### config.mk
export PLATFORM = ihp-sg13g2
export DESIGN_NAME = uart_tx_feeder
export DESIGN_NICKNAME = d
export VERILOG_FILES = /design/src/rtl/uart_tx_feeder_pkg.sv /design/src/rtl/uart_tx_feeder_fifo_sync.sv /design/src/rtl/uart_tx_feeder.sv
export SDC_FILE = /design/constraint.sdc
export NUM_CORES = 1
export LEC_CHECK = 0
export CORE_AREA = 18 18 169 172
export CTS_CLUSTER_SIZE = 7
export DETAILED_ROUTE_END_ITERATION = 10
export DIE_AREA = 0 0 187 190
export DONT_BUFFER_PORTS = 1
export PLACE_DENSITY_LB_ADDON = 0.12
export SKIP_LAST_GASP = 1
export SLEW_MARGIN = 20
export SYNTH_ARGS = -nofsm -noshare
export SYNTH_HDL_FRONTEND = slang
export SYNTH_SLANG_ARGS = --single-unit
export TNS_END_PERCENT = 100
### constraint.sdc
create_clock -name clk -period 2.2 [get_ports clk]
set_clock_uncertainty 0.2 [all_clocks]
set_input_delay 0.22 -clock clk [delete_from_list [all_inputs] [get_ports clk]]
set_output_delay 0.22 -clock clk [all_outputs]
set_load 0.02 [all_outputs]
### src/rtl/uart_tx_feeder_pkg.sv
// Shared definitions for the UART transmit feeder: FSM state encoding and default widths.
package uart_tx_feeder_pkg;

  typedef enum logic {
    ST_IDLE = 1'b0,
    ST_BUSY = 1'b1
  } state_t;

  localparam int UART_DBIT   = 8;
  localparam int UART_FIFO_W = 4;

endpackage

### src/rtl/uart_tx_feeder_fifo_sync.sv
// Synchronous show-ahead FIFO: the head word is visible on rdata whenever empty is low.
module fifo_sync #(
  parameter int D_BIT  = 8,
  parameter int ADDR_W = 4
) (
  input  logic              clk,
  input  logic              reset,
  input  logic              wr,
  input  logic              rd,
  input  logic [D_BIT-1:0]  wdata,
  output logic [D_BIT-1:0]  rdata,
  output logic              full,
  output logic              empty,
  output logic [ADDR_W:0]   count
);

  localparam int DEPTH = 1 << ADDR_W;

  logic [D_BIT-1:0]  mem [0:DEPTH-1];
  logic [ADDR_W-1:0] wr_ptr;
  logic [ADDR_W-1:0] rd_ptr;
  logic              wr_ok;
  logic              rd_ok;

  // Full/empty gate the requests using the pre-edge occupancy, so a full FIFO never writes through.
  assign wr_ok = wr && !full;
  assign rd_ok = rd && !empty;
  assign full  = (count == DEPTH[ADDR_W:0]);
  assign empty = (count == '0);
  assign rdata = mem[rd_ptr];

  always_ff @(posedge clk) begin
    if (!reset) begin
      wr_ptr <= '0;
      rd_ptr <= '0;
      count  <= '0;
    end else begin
      if (wr_ok) wr_ptr <= wr_ptr + 1'b1;
      if (rd_ok) rd_ptr <= rd_ptr + 1'b1;
      case ({wr_ok, rd_ok})
        2'b10:   count <= count + 1'b1;
        2'b01:   count <= count - 1'b1;
        default: count <= count;
      endcase
    end
  end

  always_ff @(posedge clk) begin
    if (wr_ok) mem[wr_ptr] <= wdata;
  end

endmodule

### src/rtl/uart_tx_feeder.sv
// Buffered UART transmit front end: FIFO plus a two-state drain FSM.
// Optional watchdog on stuck frames enabled by defining UART_TX_FEEDER_TIMEOUT_EN.
import uart_tx_feeder_pkg::*;

module uart_tx_feeder #(
  parameter int D_BIT     = UART_DBIT,
  parameter int FIFO_W    = UART_FIFO_W,
  parameter int TO_CYCLES = 32768,
  parameter int TO_W      = 16
) (
  input  logic              clk,
  input  logic              reset,
  input  logic              wr_en,
  input  logic [D_BIT-1:0]  wr_data,
  input  logic              tx_done_tick,
  output logic              tx_start,
  output logic [D_BIT-1:0]  tx_din,
  output logic              full,
  output logic              empty,
  output logic [FIFO_W:0]   count,
  output logic              busy,
  output logic              overflow,
  input  logic              ovf_clr,
  output logic              tx_timeout
);

  state_t           state, state_nxt;
  logic             pop;
  logic [D_BIT-1:0] head;
  logic [D_BIT-1:0] din_nxt;
  logic             start_nxt;
  logic             busy_nxt;

  fifo_sync #(
    .D_BIT  (D_BIT),
    .ADDR_W (FIFO_W)
  ) u_fifo (
    .clk   (clk),
    .reset (reset),
    .wr    (wr_en),
    .rd    (pop),
    .wdata (wr_data),
    .rdata (head),
    .full  (full),
    .empty (empty),
    .count (count)
  );

`ifdef UART_TX_FEEDER_TIMEOUT_EN
  logic [TO_W-1:0] to_cnt, to_cnt_nxt;
  logic            to_flag, to_flag_nxt;
  assign tx_timeout = to_flag;
`else
  assign tx_timeout = 1'b0;
`endif

  always_comb begin
    state_nxt = state;
    busy_nxt  = busy;
    start_nxt = 1'b0;
    din_nxt   = tx_din;
    pop       = 1'b0;
`ifdef UART_TX_FEEDER_TIMEOUT_EN
    to_cnt_nxt  = to_cnt;
    to_flag_nxt = to_flag;
`endif
    case (state)
      ST_IDLE: begin
        if (!empty) begin
          pop       = 1'b1;
          din_nxt   = head;
          start_nxt = 1'b1;
          busy_nxt  = 1'b1;
          state_nxt = ST_BUSY;
`ifdef UART_TX_FEEDER_TIMEOUT_EN
          to_cnt_nxt = '0;
`endif
        end
      end
      ST_BUSY: begin
        if (tx_done_tick) begin
          busy_nxt  = 1'b0;
          state_nxt = ST_IDLE;
`ifdef UART_TX_FEEDER_TIMEOUT_EN
        // Abandon the frame after TO_CYCLES busy cycles; the popped byte is lost.
        end else if (to_cnt == TO_W'(TO_CYCLES - 1)) begin
          busy_nxt    = 1'b0;
          state_nxt   = ST_IDLE;
          to_flag_nxt = 1'b1;
        end else begin
          to_cnt_nxt = to_cnt + 1'b1;
`endif
        end
      end
      default: state_nxt = ST_IDLE;
    endcase
  end

  always_ff @(posedge clk) begin
    if (!reset) begin
      state    <= ST_IDLE;
      tx_start <= 1'b0;
      tx_din   <= '0;
      busy     <= 1'b0;
`ifdef UART_TX_FEEDER_TIMEOUT_EN
      to_cnt   <= '0;
      to_flag  <= 1'b0;
`endif
    end else begin
      state    <= state_nxt;
      tx_start <= start_nxt;
      tx_din   <= din_nxt;
      busy     <= busy_nxt;
`ifdef UART_TX_FEEDER_TIMEOUT_EN
      to_cnt   <= to_cnt_nxt;
      to_flag  <= to_flag_nxt;
`endif
    end
  end

  // A drop on the same edge as a clear keeps the flag set.
  always_ff @(posedge clk) begin
    if (!reset)              overflow <= 1'b0;
    else if (wr_en && full)  overflow <= 1'b1;
    else if (ovf_clr)        overflow <= 1'b0;
  end

endmodule

==> impl_metrics.tcl <==
set metrics [dict create \
    power_density_nw_per_um2 557 \
    yosysTopAreaCell "dfrbpq_1" \
    timing.fmax_mhz 543 \
    postCtsSetupRepairBufs 0 \
    cp-start-kind "register" \
    yosysMostFrequentCell "dfrbpq_1" \
    ys.flop_type "dfrbpq_1" \
    cts_buffers 49 \
    hold_depth 4 \
    grt_overflow_total 0 \
    chipWidth_um 187 \
    finalSetupViolations 0 \
    dieArea_sq_um 35500 \
    critPathKind "reg2reg" \
    area_delta_synth_final_pct 17.9 \
    cp_cell_sequence "nor4_2 -> a21oi_2 -> buf_1 -> nand3_1 -> mux2_1" \
    seq_area_frac_synth 0.559 \
    synthTopCellsByCount "153 x dfrbpq_1, 136 x mux2_1, 40 x mux4_1" \
    via_per_inst 6.09 \
    cts_resized 0 \
    cts.clk_slew.worst_paths_ps 30 \
    drcViolationCount 0 \
    max-vdd-ir-drop_mv 5.96 \
    grt_pass1_wl_mm 33.5 \
    crit_fanout 8 \
    drt_iter0_drc 253 \
    violations "max-fanout violations" \
    grt_usage 0.0829 \
    num_rows 40 \
    die_h_um 190 \
    io_pins 32 \
    ant_nets 0 \
    grt_pass1_vias 4795 \
    worstPathRequired_ps 2240 \
    cts_htree_levels 5 \
    rrSetupSlack_ps 360 \
    wl_metal2_mm 11.2 \
    synth.ff_latch_count 153 \
    wl_metal4_um 314 \
    taps 0 \
    placeableCoreArea_sq_um 22800 \
    crit_arrival_ps 1880 \
    clock_sinks 153 \
    start_util 0.588 \
    antennaDiodeCount 0 \
    p_leak_uw 0.559 \
    yosys.area.top_type_share 0.559 \
    wl_per_cell_um 30.2 \
    drv_cap 0 \
    r2r_start "u_fifo.count[3]" \
    num_vias 4388 \
    wl_mm 21.8 \
    fin_crit_ps 1840 \
    r2r_cells 5 \
    grt_max_degree 17 \
    synth_warnings 1 \
    hp-start "wr_en" \
    min_to "u_fifo.count[2]" \
    max_slew_margin 0.706 \
    cts_tree "built" \
    hp-class "in2reg" \
    postSynthCellCount 517 \
    ctsHoldBuffers 13 \
    dr.pass1.iters 4 \
    finalCritPeriodShare 0.837 \
    synth.distinct_cells 28 \
    drive_gt1_frac 0.0777 \
    drv_fanout 1 \
    max_stage_delay_ps 520 \
    worstSkewPairLatency_ps 370 \
    rsz0062_at_grt "no" \
    synth_area_leaders "dfrbpq_1 56%, mux2_1 18%, mux4_1 11%" \
    io_buffers 0 \
    nNetsFinal 729 \
    setup_tns_ps 0 \
    status "complete, but fails checks" \
    worst_pin_slew_ps 737 \
    clk_path_buf_depth 3 \
    timing.rr.end "u_fifo.mem[6][1]" \
    syn_area_sq_um 13400 \
    antenna_found_initial 0 \
    cts-root-buf "buf_8" \
    hold_viol_final 0 \
    end_kind "register" \
    dp.final_hpwl_mm 15.3 \
    post-route-util 0.694 \
    wl_metal3_mm 10.3 \
    finalMaxSlewViolations 0 \
    avgSynthCellArea_sq_um 25.9 \
    crit_path_top_delay_cell "nand3_1" \
    gp_congestion 0.445 \
]
state kept, by name, indices dropped and copies added (netlist names):
name	flops
overflow	1
u_fifo.count	5
state	1
u_fifo.mem	128
u_fifo.rd_ptr	4
u_fifo.wr_ptr	4
busy	1
tx_start	1
tx_din	8
final cells by class:
| type | instances | area (sq um) |
|---|---|---|
| clock buffers | 49 | 1500 |
| clock inverters | 7 | 38.1 |
| fillers | 918 | 6980 |
| inverters | 8 | 43.5 |
| multi-input cells | 292 | 5070 |
| flip-flops and latches | 153 | 7500 |
| tie cells | 154 | 1120 |
| repair buffers | 58 | 546 |
critical path, delay by kind of cell, from the launching register on:
family | cells | cell delay [ps]
simple gates | 2 | 620
flops | 1 | 290
mux | 1 | 250
buf+inv | 1 | 200
compound gates | 1 | 160
where the power goes:
| part | switching (uW) | internal [uW] | total, uW |
|---|---|---|---|
| Clock | 942 | 2160 | 3100 |
| Sequential | 226 | 4260 | 4480 |
| Combinational | 535 | 684 | 1220 |
| Total | 1700 | 7100 | 8810 |
through the flow:
| step | hold slack [ps] | power (uW) | instances | area [sq um] | setup WS [ps] |
|---|---|---|---|---|---|
| 2_1_floorplan | 98.6 | 5530 | 669 | 14500 | 831 |
| 3_3_place_gp | 108 | 5650 | 635 | 13900 | 387 |
| 3_5_place_dp | 109 | 5690 | 635 | 13900 | 381 |
| 4_1_cts | 4.47 | 8830 | 704 | 15700 | 339 |
| 5_1_grt | 19.8 | 9080 | 721 | 15800 | 233 |
| 6_report | 32.7 | 8810 | 721 | 15800 | 360 |
cells by family after synthesis:
group / after synthesis / share of synthesized area
flip-flops: 153 / 0.559
multiplexers: 176 / 0.298
other: 2 / 0.00108
buffers and inverters: 70 / 0.0618
XOR/XNOR: 3 / 0.00325
AO/OA/AOI/OAI: 25 / 0.0179
AND/OR/NAND/NOR: 88 / 0.0591
layer usage:
metal   vias up  part of all wire  GRT usage
Metal1     2279                 -          -
Metal2     2046              0.51      0.199
Metal3       63              0.47      0.137
Metal4        0             0.014   0.000615
Metal5        -                 0          0
cells in the final DEF, fill, tap and decap left out, types with 6 or more instances in the layout:
cell and count:
mux2_1 136, a21oi_1 14, mux4_1 40, tiehi 153, nor2_1 19, inv_1 15
buf_16 16, buf_8 33, dlygate4sd3_1 13, and2_1 6, dfrbpq_1 153, buf_1 41
nand4_1 6, nand3_1 15, nand2_1 22, o21ai_1 8
how the worst max path moves through the flow:
stage                          from          endpoint  slack [ps]  cells past startpoint
floorplan           u_fifo.count[0]  u_fifo.mem[0][0]         830                      7
detailed placement  u_fifo.count[3]  u_fifo.mem[0][6]         380                      5
finish              u_fifo.count[3]  u_fifo.mem[6][1]         360                      5
global placement    u_fifo.count[3]  u_fifo.mem[1][3]         390                      5
global route        u_fifo.count[3]  u_fifo.mem[0][2]         230                      5
CTS                 u_fifo.count[3]  u_fifo.mem[6][3]         340                      5
Note: power is estimated with default switching activity, not from simulation.
